[src/rtl/rx_frame_ctrl.sv]
// -----------------------------------------------------------------------------
// rx_frame_ctrl
//
// Receive-side frame controller. Each accepted frame is checked in a single
// CHECK cycle. The controller answers each frame with exactly one registered
// pulse:
//   - ack        : the frame is good, and its data is pushed into a 4-entry
//                  show-ahead FIFO.
//   - nak        : the frame is bad, and the sender is asked to retransmit.
//   - retry_fail : the frame is bad after MAX_RETRY consecutive NAKs, and it
//                  is dropped.
//
// Frame format: [9:7] checksum, [6:0] data.
// A frame is good when its checksum field equals popcount(data[5:0]) ^ 3'b111.
// Bit 6 of the data field is carried to the output but is not covered by the
// checksum.
//
// Optional feature (macro RX_ERR_CNT_EN):
//   - adds the output err_cnt, an 8-bit saturating count of nak and
//     retry_fail pulses.
//
// Parameters:
//   MAX_RETRY  NAKs issued before a frame is abandoned (legal range 1..7)
//
// Ports:
//   clk         rising-edge clock
//   rst_n       synchronous active-low reset
//   in_valid    in_frame holds a received frame
//   in_ready    controller accepts a frame this cycle
//   in_frame    received frame {checksum[2:0], data[6:0]}
//   ack         one-cycle pulse, last frame good
//   nak         one-cycle pulse, last frame bad, retransmit requested
//   retry_fail  one-cycle pulse, frame abandoned
//   out_valid   FIFO head is valid
//   out_ready   consumer takes the FIFO head this cycle
//   out_data    FIFO head data
//   busy        FSM is in CHECK
//   err_cnt     (RX_ERR_CNT_EN only) saturating error-pulse count
// -----------------------------------------------------------------------------
module rx_frame_ctrl #(
    parameter int unsigned MAX_RETRY = 3
) (
    input  logic       clk,
    input  logic       rst_n,
    input  logic       in_valid,
    output logic       in_ready,
    input  logic [9:0] in_frame,
    output logic       ack,
    output logic       nak,
    output logic       retry_fail,
    output logic       out_valid,
    input  logic       out_ready,
    output logic [6:0] out_data,
    output logic       busy
`ifdef RX_ERR_CNT_EN
    ,
    output logic [7:0] err_cnt
`endif
);

    localparam logic [2:0] RETRY_LIMIT = 3'(MAX_RETRY);

    typedef enum logic {
        IDLE  = 1'b0,
        CHECK = 1'b1
    } state_t;

    state_t     state;
    state_t     state_nxt;

    logic [9:0] frame_q;
    logic       accept;
    logic       frame_good;
    logic       push;
    logic       pop;

    logic [2:0] retry_q;
    logic [2:0] count_q;
    logic [1:0] wr_ptr;
    logic [1:0] rd_ptr;
    logic [6:0] mem [4];

    function automatic logic [2:0] calc_checksum(input logic [5:0] bits);
        logic [2:0] ones;
        ones = '0;
        for (int i = 0; i < 6; i++) begin
            ones = ones + {2'b00, bits[i]};
        end
        return ones ^ 3'b111;
    endfunction

    // in_ready is gated by rst_n so that it reads 0 throughout reset, even
    // before the first reset edge has settled the state register.
    assign in_ready   = rst_n && (state == IDLE) && (count_q < 3'd4);
    assign accept     = in_valid && in_ready;
    assign busy       = (state == CHECK);
    assign frame_good = (calc_checksum(frame_q[5:0]) == frame_q[9:7]);

    // The FIFO cannot be full here. A frame is only accepted while
    // count < 4, and the count cannot grow while the FSM is in CHECK.
    assign push       = busy && frame_good;
    assign out_valid  = (count_q != 3'd0);
    assign pop        = out_valid && out_ready;
    assign out_data   = rst_n ? mem[rd_ptr] : 7'b0;

    // ------------------------------------------------------------------
    // FSM
    // ------------------------------------------------------------------
    // NOTE: sequential state uses non-blocking (<=) assignments so that all
    // registers update together from their pre-edge values.
    always_ff @(posedge clk) begin
        if (!rst_n) begin
            state <= IDLE;
        end else begin
            state <= state_nxt;
        end
    end

    // NOTE: the default is assigned before the case statement so that every
    // path drives state_nxt and no latch is inferred.
    always_comb begin
        state_nxt = state;
        case (state)
            IDLE:    if (accept) state_nxt = CHECK;
            CHECK:   state_nxt = IDLE;
            default: state_nxt = IDLE;
        endcase
    end

    // The frame register is a pure datapath register and has no reset.
    // It is only read while in CHECK, and entering CHECK always loads it.
    always_ff @(posedge clk) begin
        if (accept) begin
            frame_q <= in_frame;
        end
    end

    // ------------------------------------------------------------------
    // Response pulses and retry count
    // ------------------------------------------------------------------
    // CHECK lasts exactly one cycle, so clearing the pulses every cycle
    // and setting at most one of them in CHECK keeps each of them one cycle
    // wide and mutually exclusive.
    always_ff @(posedge clk) begin
        if (!rst_n) begin
            ack        <= 1'b0;
            nak        <= 1'b0;
            retry_fail <= 1'b0;
            retry_q    <= 3'd0;
        end else begin
            ack        <= 1'b0;
            nak        <= 1'b0;
            retry_fail <= 1'b0;
            if (busy) begin
                if (frame_good) begin
                    ack     <= 1'b1;
                    retry_q <= 3'd0;
                end else if (retry_q < RETRY_LIMIT) begin
                    nak     <= 1'b1;
                    retry_q <= retry_q + 3'd1;
                end else begin
                    retry_fail <= 1'b1;
                    retry_q    <= 3'd0;
                end
            end
        end
    end

    // ------------------------------------------------------------------
    // 4-entry show-ahead FIFO
    // ------------------------------------------------------------------
    always_ff @(posedge clk) begin
        if (!rst_n) begin
            wr_ptr  <= 2'd0;
            rd_ptr  <= 2'd0;
            count_q <= 3'd0;
        end else begin
            if (push) wr_ptr <= wr_ptr + 2'd1;
            if (pop)  rd_ptr <= rd_ptr + 2'd1;
            case ({push, pop})
                2'b10:   count_q <= count_q + 3'd1;
                2'b01:   count_q <= count_q - 3'd1;
                default: count_q <= count_q;
            endcase
        end
    end

    // NOTE: the storage array is deliberately not reset. The pointers and
    // count are reset, and a slot is never read before it has been written.
    always_ff @(posedge clk) begin
        if (push) begin
            mem[wr_ptr] <= frame_q[6:0];
        end
    end

`ifdef RX_ERR_CNT_EN
    // ------------------------------------------------------------------
    // Saturating error counter
    // ------------------------------------------------------------------
    // The counter updates on the same edge that raises nak or retry_fail, so
    // it already includes the new error in the pulse cycle.
    always_ff @(posedge clk) begin
        if (!rst_n) begin
            err_cnt <= 8'd0;
        end else if (busy && !frame_good && (err_cnt != 8'hFF)) begin
            err_cnt <= err_cnt + 8'd1;
        end
    end
`endif

endmodule

[config.mk]
export PLATFORM = ihp-sg13g2
export DESIGN_NAME = rx_frame_ctrl
export DESIGN_NICKNAME = d
export VERILOG_FILES = /design/src/rtl/rx_frame_ctrl.sv
export SDC_FILE = /design/constraint.sdc
export NUM_CORES = 1
export LEC_CHECK = 0
export BUFFER_PORTS_ARGS = -buffer_cell sg13g2_buf_2
export CELL_PAD_IN_SITES_DETAIL_PLACEMENT = 0
export CELL_PAD_IN_SITES_GLOBAL_PLACEMENT = 2
export CORE_MARGIN = 17
export CORE_UTILIZATION = 25
export DETAILED_ROUTE_END_ITERATION = 8
export PLACE_DENSITY = 0.57
export SLEW_MARGIN = 20
export SYNTH_ARGS = -nofsm -noshare
export SYNTH_HDL_FRONTEND = slang
export SYNTH_SLANG_ARGS = --single-unit
[constraint.sdc]
create_clock -name clk -period 1.8 [get_ports clk]
set_input_delay 0.18 -clock clk [delete_from_list [all_inputs] [get_ports clk]]
set_output_delay 0.18 -clock clk [all_outputs]
set_load 0.01 [all_outputs]
=== After elaboration in Yosys (flattened, before gate mapping) ===
Memories as Yosys holds them, arrays and structs flattened. A register that Yosys moved wholly into a read port is not among the register bits.
Index checks and enable logic that the tools add are counted.
W data, S select, Z words.

* Add/subtract/negate cells: 10
* Order comparisons: 2
* Equality and inequality tests: 3
* Mux-type cells: 13
* Bitwise operators: 3
* Reduce and logical (&&, ||, !) cells: 9

{| class="wikitable"
|+ Operator list
! operator !! count
|-
| $add A3 B1 Y3 || 3
|-
| $mux W7 || 1
|-
| $add A3 B1 Y3 const B || 2
|-
| $mux W1 || 6
|-
| $mux W3 || 2
|-
| $pmux W3 S2 || 1
|-
| $logic_and A1 B1 Y1 || 5
|-
| $add A2 B1 Y2 const B || 2
|-
| $mux W2 || 2
|-
| $add A2 B1 Y3 || 1
|-
| $eq A3 B3 Y1 || 1
|-
| $lt A3 B2 Y1 const B || 1
|-
| $lt A3 B3 Y1 const B || 1
|-
| $not A3 Y3 || 1
|-
| $reduce_bool A3 Y1 || 1
|-
| $reduce_or A3 Y1 || 1
|-
| $sub A3 B1 Y3 const B || 1
|-
| $add A1 B1 Y2 || 1
|-
| $eq A2 B1 Y1 const B || 1
|-
| $eq A2 B2 Y1 const B || 1
|-
| $not A1 Y1 || 2
|-
| $pmux W1 S2 || 1
|-
| $reduce_and A2 Y1 || 1
|-
| $reduce_bool A2 Y1 || 1
|}

* Bits in registers: 24
* RAM bits: 28
* Input port bits: 14
* Output and inout port bits: 13
* Word-level logic and storage cells: 50
* Memories: 1

{| class="wikitable"
|+ Memories
! name !! words !! bits a word !! rd ports !! clocked after Yosys merged registers in !! write ports !! RTL line !! source
|-
| mem || 4 || 7 || 1 || 1 || 1 || 81 || <nowiki>logic [6:0] mem [4];</nowiki>
|}

=== Logic depth before layout (Yosys ltp) ===
Gate-level depths: netlist of the first run.

* Word-level depth: 10
* Mapped depth: 12
* Mapped depth without buffers: 8

=== Worst setup path after synthesis of the first run ===
OpenSTA, ideal clock, no wires.

* Path type: flip-flop to flip-flop
* Start point: register frame_q[1]
* End point: memory mem[1][1]
* Library setup time: 0.122 ns
* Data arrival time: 1.397 ns
* Required time: 1.678 ns
* Slack: 0.281 ns
* Stages on the path, launching flop included: 11
* Buffers on the path: 2
* Period minus slack after synthesis: 1.519 ns
* Path through: dfrbpq_1 > buf_1 > nor2_1 > nand3_1 > nand4_1 > or4_1 > nand4_1 > nand3_1 > buf_4 > nor3_2 > mux2_1

* Longest elaborated chain between the ends: 10

{| class="wikitable"
|+ Ends and longest elaborated chain
! what !! RTL line !! source
|-
| from (decl) || 71 || <nowiki>logic [9:0] frame_q;</nowiki>
|-
| from (signal assigned) || 134 || <nowiki>frame_q <= in_frame;</nowiki>
|-
| $add A1 B1 Y2 || 87 || <nowiki>ones = ones + {2'b00, bits[i]};</nowiki>
|-
| $add A2 B1 Y3 || 87 ||
|-
| $add A3 B1 Y3 (3 in series) || 87 ||
|-
| $not A3 Y3 (no line) || n/a ||
|-
| $eq A3 B3 Y1 || 97 || <nowiki>assign frame_good = (calc_checksum(frame_q[5:0]) == frame_q[9:7]);</nowiki>
|-
| $logic_and A1 B1 Y1 || 101 || <nowiki>assign push = busy && frame_good;</nowiki>
|-
| $mux W1 || 191 || <nowiki>if (push) begin</nowiki>
|-
| $mux W1 (implied by the code) || 192 || <nowiki>mem[wr_ptr] <= frame_q[6:0];</nowiki>
|-
| to (decl) || 81 ||
|}

Several ways; a longest one is shown, not always the timed one.

=== Worst setup path after layout of the first run ===
* Start point: register frame_q[2]
* End point: memory mem[1][4]

* Longest elaborated chain between the ends: 9

{| class="wikitable"
|+ Ends and longest elaborated chain
! what !! RTL line
|-
| $add A2 B1 Y3 || 87
|-
| $add A3 B1 Y3 (3 in series) || 87
|-
| $not A3 Y3 (no line) || n/a
|-
| $eq A3 B3 Y1 || 97
|-
| $logic_and A1 B1 Y1 || 101
|-
| $mux W1 || 191
|-
| $mux W1 (implied by the code) || 192
|}

Every way passes these cells.

==> metrics.md, run 1 <==
| Metric | Value |
|---|---|
| YS warnings | 1 |
| Fin crit period | 1.658 ns |
| Initial Utilization | 25.70% |
| CP Capture Type | flip-flop |
| Synth top area cells | dfrbpq_1 54%, mux2_1 14%, mux4_1 5.5% |
| Multi-input logic area | between 2000 and 2500 µm² |
| Avg Inst Size Synth | around 21 µm² |
| Max-slew headroom | between 80% and 90% |
| Cell area after synthesis | 4852 µm² |
| Flops & latches, synth | 53 |
| Compound-Gate Fraction of Synth Area | under 10% |
| Hold WC Path Type | in -> reg |
| CTS Sinks | 53 |
| Drt via density | ~5.5 |
| Post-route cell area | 5714 µm² |
| FF-to-FF setup slack | 0.14 ns |
| Number of filler cells placed in the layout | approximately 1,300 |
| Hold-fix buffers, CTS | 0 |
| First-pass GRT wire length | between 10,000 and 15,000 µm |
| CTS tree | built |
| Worst-Margin Slew | ~0.39 ns |
| Slew Viols, Final | 0 |
| Crit path from | frame_q[2]$_DFFE_PP_ |
| CTS buffer count | 9 |
| Clock Skews | between 0.004 and 0.005 ns |
| Clk Latency, worst-skew pair | ~0.18 ns |
| Clock root cell | buf_8 |
| Type of origin of the critical path | flip-flop |
| Top-Level Pins | 27 |
| Max cap viols | 0 |
| Drt drc | 0 |
| Kind of critical path | reg -> reg |
| Largest family of logic cells by synthesized area | multiplexers |
| Peak supply drop | between 2 and 2.5 mV |
| Cells after DPL | between 300 and 400 |
| Achievable Freq | roughly 600 MHz |
| Tapcell Cnt | 0 |
| IO buf count | 26 |
| Final #Nets | between 300 and 400 |
| Router iterations before antenna repair | 4 |
| Clk slew on worst S/H paths | approximately 0.030 ns |
| GPL Wtd Cong | about 0.46 |
| Max-fanout violation count | 0 |
| RR Startpoint | frame_q[2]$_DFFE_PP_ |
| Die extent in x | about 170 µm |
| Vias in the first global route | between 1,500 and 2,000 |
| Register area | 2596 µm² |
| Crit path capture | mem[1][4]$_DFFE_PP_ |
| Worst hold slack | ~0.16 ns |
| Final Hold Viols | 0 |
| Post-DP HPWL | around 6000 µm |
| Largest net degree at the start of global routing | 9 |
| Gr ovfl total | 0 |
| Via count | 1,797 |
| Detail Route Antenna Nets | 0 |
| Post-synth top area share | 53.52% |
| Share of cells above drive strength 1 | 14.63% |
| Die Footprint | roughly 30,000 µm² |
| Cell taking the most area after synthesis | dfrbpq_1 |
| CP Max Fanout | 7 |
| Cell variety after synth | 30 |
| Reg-to-reg endpoint | mem[1][4]$_DFFE_PP_ |
| Metal2 Wirelength | around 4000 µm |
| Unrepaired setup endpoints after global routing | false |
| Simple-gate share of the synthesized area | a little over an eighth |
| Post-Synthesis Cells | approximately 230 |
| Status | complete, no violations |
| Pwr per Cell Area | about 570 nW/µm² |
| Worst-case reg-to-reg path depth | 10 |
| Die Ht | approximately 170 µm |
| Finished Layout Cells | 328 |
| Per-cell routed wire length | 24.19 µm |
| CP Data Required Time | 1.86 ns |
| Sequential area share after synthesis | between 50% and 60% |
| XOR/XNOR Fraction of Synth Area | around 3.3% |
| Max Root-Sink Buffers | 2 |
| GRT Total Usage | under 10% |
| Core area | 18,880 µm² |
| Metal3 WL post-DR | around 3800 µm |
| Lkg Pwr | 841.6 nW |
| Final worst path period share | 92.10% |
| Cell row count | 36 |
| Area grow syn2layout | 17.76% |
| Ant diodes | 0 |
| Dpl cell area | 5467 µm² |
| Post-Route WL | slightly below 8000 µm |
| WL Metal4 | between 100 and 150 µm |
| Setup TNS | 0 ns |
| Initial antenna violation count | 0 |
| Multiplexer area fraction after synthesis | 19.71% |
| Drt initial violations | between 70 and 80 |
| Crit path DAT | ~1.7 ns |
| Final Setup Violations | 0 |
| Post-synth top flop | dfrbpq_1 |
| H-tree depth | 3 |
[what timing repair did]
action                                  CTS  global route
endpoints found under the setup margin    0            15
resized for setup                         0             5
setup buffers                             0             1
[worst max-delay path: stages, from the launching register on]
cell and delay, ns:
dfrbpq_1 0.19, buf_1 0.13, nand2_2 0.08, a21oi_1 0.07
or4_1 0.24, a21oi_2 0.09, xnor2_1 0.15, nand3_1 0.15
nor3_2 0.09, buf_2 0.17, mux2_1 0.19
[logic make-up after synthesis]
| logic type | Yosys count |
|---|---|
| AND/OR/NAND/NOR | 69 |
| flip-flops | 53 |
| multiplexers | 45 |
| buffers and inverters | 28 |
| AO/OA/AOI/OAI | 25 |
| XOR/XNOR | 11 |
| other | 1 |
[flip-flops by register name, indices dropped and copies added, names as in the netlist, 2 cells and up, named ones only]
signal / count
wr_ptr: 2
count_q: 3
mem: 28
frame_q: 10
rd_ptr: 2
retry_q: 2
[cells in the final DEF, fill, tap and decap left out, types with 9 or more instances in the layout]
cell type / count
a21oi_1: 10
and2_1: 12
buf_1: 13
buf_2: 33
buf_8: 9
dfrbpq_1: 53
inv_1: 14
mux2_1: 38
nand2_1: 10
nand3_1: 13
nor2_1: 9
o21ai_1: 10
tiehi: 53
[power breakdown]
group	internal (W)	total (W)	switching, W
sequential	0.00182	0.00192	0.000104
combinational	0.000384	0.000656	0.000272
clock	0.000373	0.000664	0.000290
total	0.00258	0.00324	0.000666
[stage by stage]
step	worst slack (ns)	util [%]	total power, W
after floorplan	0.2806	-	0.002427
after global placement	0.05467	28.96	0.002602
after detailed placement	0.06485	28.96	0.002597
after CTS	0.04742	30.17	0.003279
after global routing	0.01490	30.27	0.003413
final	0.1423	30.27	0.003242
[per-layer routing]
layer / share of wire (%) / track usage (%) / vias to the layer above
Metal1: - / - / 998
Metal2: 51 / 9.140 / 783
Metal3: 47 / 6.302 / 16
Metal4: 1.6 / 0 / 0
Metal5: 0 / 0 / -
[Yosys cell counts, types with 3 or more instances]
library cell  instances
a21oi_1              10
and2_1               12
buf_1                 7
buf_4                 8
dfrbpq_1             53
inv_1                11
mux2_1               38
mux4_1                7
nand2_1              11
nand3_1              13
nand3b_1              3
nand4_1               3
nor2_1                9
nor2b_1               4
nor3_1                5
o21ai_1              10
or4_1                 3
xnor2_1               8
xor2_1                3
[how the worst min path moves through the flow]
stage / start / end / slack [ns] / depth (start not counted)
after floorplan: retry_q[0]$_SDFFE_PN0P_ / nak$_SDFF_PP0_ / 0.27 / 1
after global placement: retry_q[1]$_SDFFE_PN0P_ / retry_fail$_SDFF_PP0_ / 0.30 / 2
after detailed placement: retry_q[1]$_SDFFE_PN0P_ / retry_fail$_SDFF_PP0_ / 0.30 / 2
after CTS: in_frame[3] / frame_q[3]$_DFFE_PP_ / 0.15 / 3
after global routing: in_frame[1] / frame_q[1]$_DFFE_PP_ / 0.16 / 3
final: in_frame[3] / frame_q[3]$_DFFE_PP_ / 0.16 / 3
[cell type report]
cell class / instances / area share (%)
Clock inverter: 3 / 0.2858
Sequential cell: 53 / 45.44
Clock buffer: 9 / 3.715
Inverter: 11 / 1.048
Multi-Input combinational cell: 150 / 35.12
Timing Repair Buffer: 49 / 7.653
Tie cell: 53 / 6.732
No activity file was read; power rests on OpenSTA's default activity.
==> inputs of run 2 (changes only) <==
--- a/config.mk
+++ b/config.mk
@@ -5,13 +5,14 @@
 export SDC_FILE = /design/constraint.sdc
 export NUM_CORES = 1
 export LEC_CHECK = 0
+export ABC_AREA = 1
 export BUFFER_PORTS_ARGS = -buffer_cell sg13g2_buf_2
 export CELL_PAD_IN_SITES_DETAIL_PLACEMENT = 0
 export CELL_PAD_IN_SITES_GLOBAL_PLACEMENT = 2
 export CORE_MARGIN = 17
 export CORE_UTILIZATION = 25
 export DETAILED_ROUTE_END_ITERATION = 8
-export PLACE_DENSITY = 0.57
+export PLACE_DENSITY = 0.61
 export SLEW_MARGIN = 20
 export SYNTH_ARGS = -nofsm -noshare
 export SYNTH_HDL_FRONTEND = slang
==> metrics.md, run 2 <==
| Metric | Value |
|---|---|
| Status | complete, no violations |
| CP Max Fanout | 6 (-1) |
| Drt drc | 0 (unchanged) |
| Core Util, Final | 31.56% (+1.3 points) |
| Cell variety after synth | 23 (-23%) |
| Flops & latches, synth | 53 (unchanged) |
| Worst-case reg-to-reg path depth | 17 (+7) |
| Unrepaired setup endpoints after global routing | true |
| Finished Layout Cells | 406 (+24%) |
| Hold WC Path Type | in -> reg |
| Max cap viols | 0 (unchanged) |
| Cell taking the most area after synthesis | dfrbpq_1 |
| Post-Synthesis Cells | 294 (+27%) |
| Achievable Freq | 567.4 MHz (-5.9%) |
| Simple-gate share of the synthesized area | 22.74% (+9.6 points) |
| XOR/XNOR Fraction of Synth Area | 2.176% (-1.1 points) |
| Largest net degree at the start of global routing | 9 (unchanged) |
| Clock Skews | 0.005830 ns (+0.001233 ns) |
| Via count | 2,035 (+13%) |
| Detail Route Antenna Nets | 0 (unchanged) |
| Drt initial violations | 58 (-21%) |
| Max Root-Sink Buffers | 2 (unchanged) |
| Worst hold slack | 0.1181 ns (-0.04594 ns) |
| Metal3 Use GR | 7.215% (+0.91 points) |
| CP Capture Type | flip-flop |
| Post-synth top flop | dfrbpq_1 |
| Post-Route WL | 7929 µm (about the same) |
| Cell row count | 35 (-2.8%) |
| Per-cell routed wire length | 19.53 µm (-19%) |
| Final worst path period share | 97.92% (+5.8 points) |
| Top flop regs | mem (28), frame_q (10), count_q (3) |
| Sw Pwr | 0.001084 W (+63%) |
| Router iterations before antenna repair | 4 (unchanged) |
| Area grow syn2layout | 21.92% |
| Synth top area cells | dfrbpq_1 56%, nand2_1 8.2%, o21ai_1 7.2% |
| Max-fanout violation count | 0 (unchanged) |
| Sw Share | 28.32% (+7.8 points) |
| Largest family of logic cells by synthesized area | simple AND/OR/NAND/NOR gates |
| Reg-to-reg endpoint | mem[0][4]$_DFFE_PP_ |
| Sequential power share | 55.6% (-3.7 points) |
| Top-Level Pins | 27 (unchanged) |
| Multiplexer area fraction after synthesis | 1.166% (-19 points) |
| Peak supply drop | 4.617 mV (+120%) |
| Max reg flops | 28 (unchanged) |
| Avg Inst Size Synth | 15.88 µm² (-24%) |
| Post-synth top area share | 55.62% (+2.1 points) |
| Comb pwr share | 32.8% (+13 points) |
| Most frequent cells in the layout | 53 x tiehi, 51 x dfrbpq_1, 46 x nand2_1, 37 x o21ai_1, 30 x inv_1 |
| Initial antenna violation count | 0 (unchanged) |
| Final Hold Viols | 0 (unchanged) |
| Hold-fix buffers, CTS | 0 (unchanged) |
| GRT Total Usage | 4.002% (+0.22 points) |
| CTS buffer count | 9 (unchanged) |
| FF-to-FF setup slack | 0.04 ns (-0.10 ns) |
| Most common cell after layout, fill and taps aside | tiehi |
| Worst-Margin Slew | 0.2740 ns (-0.1130 ns) |
| Slew Viols, Final | 0 (unchanged) |
| GPL Wtd Cong | 0.4664 (+2.0%) |
| Dpl cell area | 5391 µm² (-1.4%) |
| Cells after DPL | 387 (+23%) |
| Ant diodes | 0 (unchanged) |
| Share of cells above drive strength 1 | 17.00% (+2.4 points) |
| Crit path DAT | 1.87 ns (+0.16 ns) |
| Clk slew on worst S/H paths | 0.05 ns (+0.02 ns) |
| Final #Nets | 419 (+23%) |
| Sequential area share after synthesis | 55.62% (+2.1 points) |
| Crit path from | frame_q[1]$_DFFE_PP_ |
| Worst slack, placed | -0.004161 ns (-0.06901 ns) |
| Clk pwr share | 11.6% (-8.9 points) |
| GRT Max-Usage Layer | Metal2 |
| Post-DP HPWL | 6152 µm (+2.7%) |
| Clock root cell | buf_4 |
| Post-route cell area | 5692 µm² (-0.38%) |
| Core area | 18,040 µm² (-4.5%) |
| Drt via density | 5.012 (-8.5%) |
| Gr ovfl total | 0 (unchanged) |
| First-pass GRT wire length | 13,010 µm (+3.0%) |
| Pwr per Cell Area | 672.3 nW/µm² (+18%) |
| Die extent in x | 170.7 µm (-1.5%) |
| Tapcell Cnt | 0 (unchanged) |
| Die Ht | 170.7 µm (-1.5%) |
| Final WS setup | 0.03744 ns (-0.1048 ns) |
| Lkg Pwr | 782.6 nW (-7.0%) |
| Vias in the first global route | 2,233 (+13%) |
| Max-slew headroom | 89.07% (+4.5 points) |
| Top reg by flops | mem |
| Metal4 Track Usage GR | 0% (unchanged) |
| Kind of critical path | reg -> reg |
| Cell area after synthesis | 4668 µm² (-3.8%) |
| Pint | 0.002742 W (+6.5%) |
| Initial Utilization | 25.89% (+0.18 points) |
| Commonest cells in the netlist | 53 x dfrbpq_1, 53 x nand2_1, 37 x o21ai_1 |
| Compound-Gate Fraction of Synth Area | 12.36% (+7.2 points) |
| YS warnings | 1 (unchanged) |
| Fin crit period | 1.763 ns (+0.1048 ns) |
| Die Footprint | 29,120 µm² (-3.0%) |
| IO buf count | 26 (unchanged) |
| RR Startpoint | frame_q[1]$_DFFE_PP_ |
| Metal2 Resource Use GR | 8.944% (-0.20 points) |
| Number of filler cells placed in the layout | 1,254 (-1.0%) |
| CTS tree | built |
| CTS Sinks | 53 (unchanged) |
| H-tree depth | 3 (unchanged) |
| Final Setup Violations | 0 (unchanged) |
| Clk Latency, worst-skew pair | 0.24 ns (+0.06 ns) |
| CP Data Required Time | 1.91 ns (+0.05 ns) |
| Type of origin of the critical path | flip-flop |
| Crit path capture | mem[0][4]$_DFFE_PP_ |
-- run 2: cell types whose count changed in the layout (fill, tap and decap cells not counted), sizes merged, moves of 4 or more --
cell | before | now
nand3 | 13 | 17
inv | 14 | 33
and2 | 12 | 0
a21oi | 11 | 26
buf | 58 | 66
mux2 | 38 | 3
nor2 | 9 | 18
nand2b | 1 | 16
o21ai | 10 | 37
nand2 | 11 | 61
mux4 | 7 | 0
nor3 | 6 | 10
-- run 2: metal layers --
metal   wire length (µm)  share of wire, %
Metal2              4103                52
Metal3              3817                48
Metal5                 0                 0
Metal4                 8              0.10
-- run 2: per-stage QoR --
stage / setup TNS, ns / total power, W
6_report: 0 / 0.003827
5_1_grt: -4.419 / 0.004103
4_1_cts: 0 / 0.003802
3_5_place_dp: -0.01336 / 0.003341
3_3_place_gp: 0 / 0.003341
2_1_floorplan: 0 / 0.002998
-- run 2: layout make-up --
| cell class | instances | area (µm²) | area share, % |
|---|---|---|---|
| Timing Repair Buffer | 57 | 564.3 | 9.914 |
| Inverter | 30 | 176.0 | 3.092 |
| Tie cell | 53 | 384.7 | 6.758 |
| Multi-Input combinational cell | 201 | 1820 | 31.97 |
| Clock inverter | 3 | 16.33 | 0.2869 |
| Clock buffer | 9 | 130.6 | 2.295 |
| Sequential cell | 53 | 2600 | 45.68 |
-- run 2: cell families (layout without fill, tap and decap cells) --
family	Yosys count	in the layout
and+or+nand+nor	128	128
DFF	53	53
other	1	53
xor gates and xnor gates	7	7
buffers and inverters	39	99
muxes	3	3
AOI/OAI and AO/OA	63	63
-- run 2: what timing repair did --
action / in CTS / in global routing
setup buffers: 0 / 7
gates cloned: 0 / 0
gates resized for setup: 2 / 17
pin swaps: 5 / 11
endpoints found under the setup margin: 19 / 33
-- run 2: how the worst min path moves through the flow --
stage / startpoint / endpoint / depth (start not counted)
3_3_place_gp: mem[0][0]$_DFFE_PP_ / mem[0][0]$_DFFE_PP_ / 2
4_1_cts: in_frame[1] / frame_q[1]$_DFFE_PP_ / 3
5_1_grt: in_frame[5] / frame_q[5]$_DFFE_PP_ / 3
6_report: in_frame[1] / frame_q[1]$_DFFE_PP_ / 3
3_5_place_dp: mem[0][6]$_DFFE_PP_ / mem[0][6]$_DFFE_PP_ / 2
2_1_floorplan: mem[0][4]$_DFFE_PP_ / mem[0][4]$_DFFE_PP_ / 2
-- run 2: critical path: stages, from the launching register on --
cell and delay (ns):
dfrbpq_2 0.22, inv_4 0.03, nand2_2 0.03, nand3_1 0.12
nand3_1 0.09, nand2_1 0.08, nand2_2 0.04, nand3_1 0.15
nand2_1 0.08, nand2_1 0.06, nand2b_1 0.06, nor2b_2 0.12
nand3_1 0.09, buf_4 0.10, nor2_2 0.08, nand2_2 0.10
buf_4 0.11, o21ai_1 0.07
-- run 2: power by group through the flow --
stage                     registers [W]  clock network (W)  logic, W
after floorplan                 0.00211                  0  0.000889
after global placement          0.00215                  0   0.00119
after detailed placement        0.00215                  0   0.00119
after CTS                       0.00213           0.000473   0.00120
after global routing            0.00216           0.000515   0.00143
final                           0.00213           0.000444   0.00126
==> inputs of run 3 (changes only) <==
--- a/config.mk
+++ b/config.mk
@@ -9,10 +9,12 @@
 export BUFFER_PORTS_ARGS = -buffer_cell sg13g2_buf_2
 export CELL_PAD_IN_SITES_DETAIL_PLACEMENT = 0
 export CELL_PAD_IN_SITES_GLOBAL_PLACEMENT = 2
+export CORE_ASPECT_RATIO = 1.1
 export CORE_MARGIN = 17
-export CORE_UTILIZATION = 25
+export CORE_UTILIZATION = 35
 export DETAILED_ROUTE_END_ITERATION = 8
-export PLACE_DENSITY = 0.61
+export MAX_ROUTING_LAYER = Metal4
+export PLACE_DENSITY = 0.79
 export SLEW_MARGIN = 20
 export SYNTH_ARGS = -nofsm -noshare
 export SYNTH_HDL_FRONTEND = slang
==> metrics.md, run 3 (synthesized netlist as in run 2, its figures left out) <==
| Metric | Value |
|---|---|
| Largest net degree at the start of global routing | 9 (unchanged) |
| Die Footprint | 22,360 µm² (-23%) |
| First-pass GRT wire length | 12,160 µm (-6.5%) |
| Post-route cell area | 5665 µm² (-0.48%) |
| Top flop regs | mem (28), frame_q (10), count_q (3) |
| Die Ht | 155.1 µm (-9.1%) |
| Register area | 2600 µm² (unchanged) |
| Per-cell routed wire length | 18.53 µm (-5.1%) |
| Cell row count | 31 (-11%) |
| Drt initial violations | 58 (unchanged) |
| H-tree depth | 3 (unchanged) |
| Multi-input logic area | 1829 µm² (+0.50%) |
| Hold WC Path Type | in -> reg |
| GRT Total Usage | 6.717% (+2.7 points) |
| Top reg by flops | mem |
| Core Util, Final | 44.17% (+13 points) |
| Clk Latency, worst-skew pair | 0.23 ns (about the same) |
| Fin crit period | 1.846 ns (+0.08331 ns) |
| Metal3 WL post-DR | 3326 µm (-13%) |
| Worst-Margin Slew | 0.2614 ns (-0.01258 ns) |
| Most common cell after layout, fill and taps aside | tiehi |
| RR Startpoint | frame_q[1]$_DFFE_PP_ |
| Peak supply drop | 10.98 mV (+140%) |
| IO buf count | 26 (unchanged) |
| Max cap viols | 0 (unchanged) |
| Status | complete, but fails checks |
| Ant diodes | 0 (unchanged) |
| Number of filler cells placed in the layout | 818 (-35%) |
| Clock Skews | 0.003399 ns (-0.002431 ns) |
| FF-to-FF setup slack | -0.05 ns (-0.08 ns) |
| Lkg Pwr | 463.3 nW (-41%) |
| Crit path DAT | 1.96 ns (+0.09 ns) |
| Unrepaired setup endpoints after global routing | true |
| Setup TNS | -0.3213 ns (-0.3213 ns) |
| Hold-fix buffers, CTS | 0 (unchanged) |
| Share of cells above drive strength 1 | 17.16% (+0.17 points) |
| Top-Level Pins | 27 (unchanged) |
| Hold path endpoint | frame_q[4]$_DFFE_PP_ |
| Finished Layout Cells | 402 (-0.99%) |
| Drt drc | 0 (unchanged) |
| Gr ovfl total | 0 (unchanged) |
| Drt via density | 4.948 (-1.3%) |
| Final Setup Violations | 11 (+11) |
| Max-fanout violation count | 0 (unchanged) |
| Failing checks | setup timing |
| CP Capture Type | flip-flop |
| Clk slew on worst S/H paths | 0.05 ns (about the same) |
| Slew Viols, Final | 0 (unchanged) |
| Initial Utilization | 36.40% (+11 points) |
| Achievable Freq | 541.8 MHz (-4.5%) |
| CP Max Fanout | 6 (unchanged) |
| CP Data Required Time | 1.91 ns (about the same) |
| Initial antenna violation count | 0 (unchanged) |
| Final worst path period share | 102.5% (+4.6 points) |
| Post-DP HPWL | 5766 µm (-6.3%) |
| Max-slew headroom | 89.58% (+0.50 points) |
| Final #Nets | 415 (-0.95%) |
| Worst-case reg-to-reg path depth | 16 (-1) |
| Router iterations before antenna repair | 4 (unchanged) |
| Post-Route WL | 7450 µm (-6.0%) |
| Metal2 Wirelength | 4076 µm (-0.66%) |
| Min-delay src | in_frame[4] |
| Vias in the first global route | 2,154 (-3.5%) |
| Final Hold Viols | 0 (unchanged) |
| Area grow syn2layout | 21.34% |
| Kind of critical path | reg -> reg |
| Core area | 12,820 µm² (-29%) |
| Pwr per Cell Area | 673.3 nW/µm² (+0.14%) |
| CTS tree | built |
| Die extent in x | 144.1 µm (-16%) |
| Dpl cell area | 5360 µm² (-0.57%) |
| Max Root-Sink Buffers | 2 (unchanged) |
| Detail Route Antenna Nets | 0 (unchanged) |
| CTS buffer count | 9 (unchanged) |
| CTS Sinks | 53 (unchanged) |
| WL Metal4 | 47 µm (+490%) |
| GPL Wtd Cong | 0.5789 (+24%) |
| Max reg flops | 28 (unchanged) |
| Reg-to-reg endpoint | mem[3][1]$_DFFE_PP_ |
| Type of origin of the critical path | flip-flop |
| Via count | 1,989 (-2.3%) |
| Clock root cell | buf_4 |
| Most frequent cells in the layout | 53 x tiehi, 51 x dfrbpq_1, 48 x nand2_1, 37 x o21ai_1, 30 x inv_1 |
| Tapcell Cnt | 0 (unchanged) |
| Worst Hold Depth | 3 (unchanged) |
| Cells after DPL | 385 (-0.52%) |
| Final WS setup | -0.04587 ns (-0.08331 ns) |
| Tot Pwr | 0.003814 W (-0.34%) |
==> run 3: cell count changes in the layout (fill, tap and decap cells not counted) <==
| cell | previous run | this run |
|---|---|---|
| a21oi_1 | 25 | 24 |
| a21oi_2 | 1 | 2 |
| buf_1 | 21 | 18 |
| buf_4 | 14 | 13 |
| nand2_1 | 46 | 48 |
| nand2_2 | 15 | 13 |
| nor2_1 | 17 | 16 |
| nor2_2 | 1 | 2 |
| nor3_1 | 10 | 9 |
| nor3_2 | 0 | 1 |
==> run 3: how the worst max path moves through the flow <==
| stage | startpoint | end | slack (ns) | depth (start not counted) |
|---|---|---|---|---|
| 4_1_cts | frame_q[1]$_DFFE_PP_ | mem[3][4]$_DFFE_PP_ | -0.01 | 16 |
| 2_1_floorplan | frame_q[1]$_DFFE_PP_ | mem[3][4]$_DFFE_PP_ | 0.05 | 16 |
| 6_report | frame_q[1]$_DFFE_PP_ | mem[3][1]$_DFFE_PP_ | -0.05 | 16 |
| 3_5_place_dp | frame_q[0]$_DFFE_PP_ | mem[3][1]$_DFFE_PP_ | -0.03 | 14 |
| 3_3_place_gp | frame_q[0]$_DFFE_PP_ | mem[3][2]$_DFFE_PP_ | 0.003 | 15 |
| 5_1_grt | frame_q[1]$_DFFE_PP_ | mem[3][2]$_DFFE_PP_ | -0.22 | 16 |
==> run 3: final cells by class <==
cell class              instances  area share, %
clock inverters                 3         0.2883
clock buffers                   9          2.306
tie cells                      53          6.791
repair buffers                 53          9.321
flip-flops and latches         53          45.90
multi-input cells             201          32.29
inverters                      30          3.107
==> run 3: power by group <==
group / internal, W / switching, W
clock: 0.000189 / 0.000250
combinational: 0.000548 / 0.000704
sequential: 0.00200 / 0.000124
total: 0.00274 / 0.00108
==> run 3: metrics by stage <==
stage | setup slack, ns | hold WS (ns)
global placement | 0.002787 | 0.2752
detailed placement | -0.03160 | 0.2803
finish | -0.04587 | 0.1174
global route | -0.2165 | 0.09435
CTS | -0.01349 | 0.1026
floorplan | 0.05463 | 0.2655
==> run 3: timing repair <==
item                       CTS  global route
gates resized for setup      8            16
pin swaps                    6             4
setup buffers                3             3
setup endpoints to repair   24            34
==> run 3: per-layer routing <==
layer	vias up	track usage, %	part of all wire [%]
Metal1	1161	-	-
Metal2	822	12.00	55
Metal4	0	0	0.63
Metal3	6	7.773	45
Metal5	-	-	0
==> run 3: worst max-delay path: stages, from the launching register on <==
cell and delay (ns):
dfrbpq_2 0.22, inv_4 0.03, nand2_2 0.03, nand3_1 0.10, nand3_1 0.09, nand2_1 0.07
nand2_2 0.04, nand3_1 0.17, inv_2 0.06, nand2_2 0.07, nand2_2 0.05, xor2_1 0.13
nand3_1 0.19, nor2b_2 0.15, nand2_2 0.13, buf_8 0.11, o21ai_1 0.07
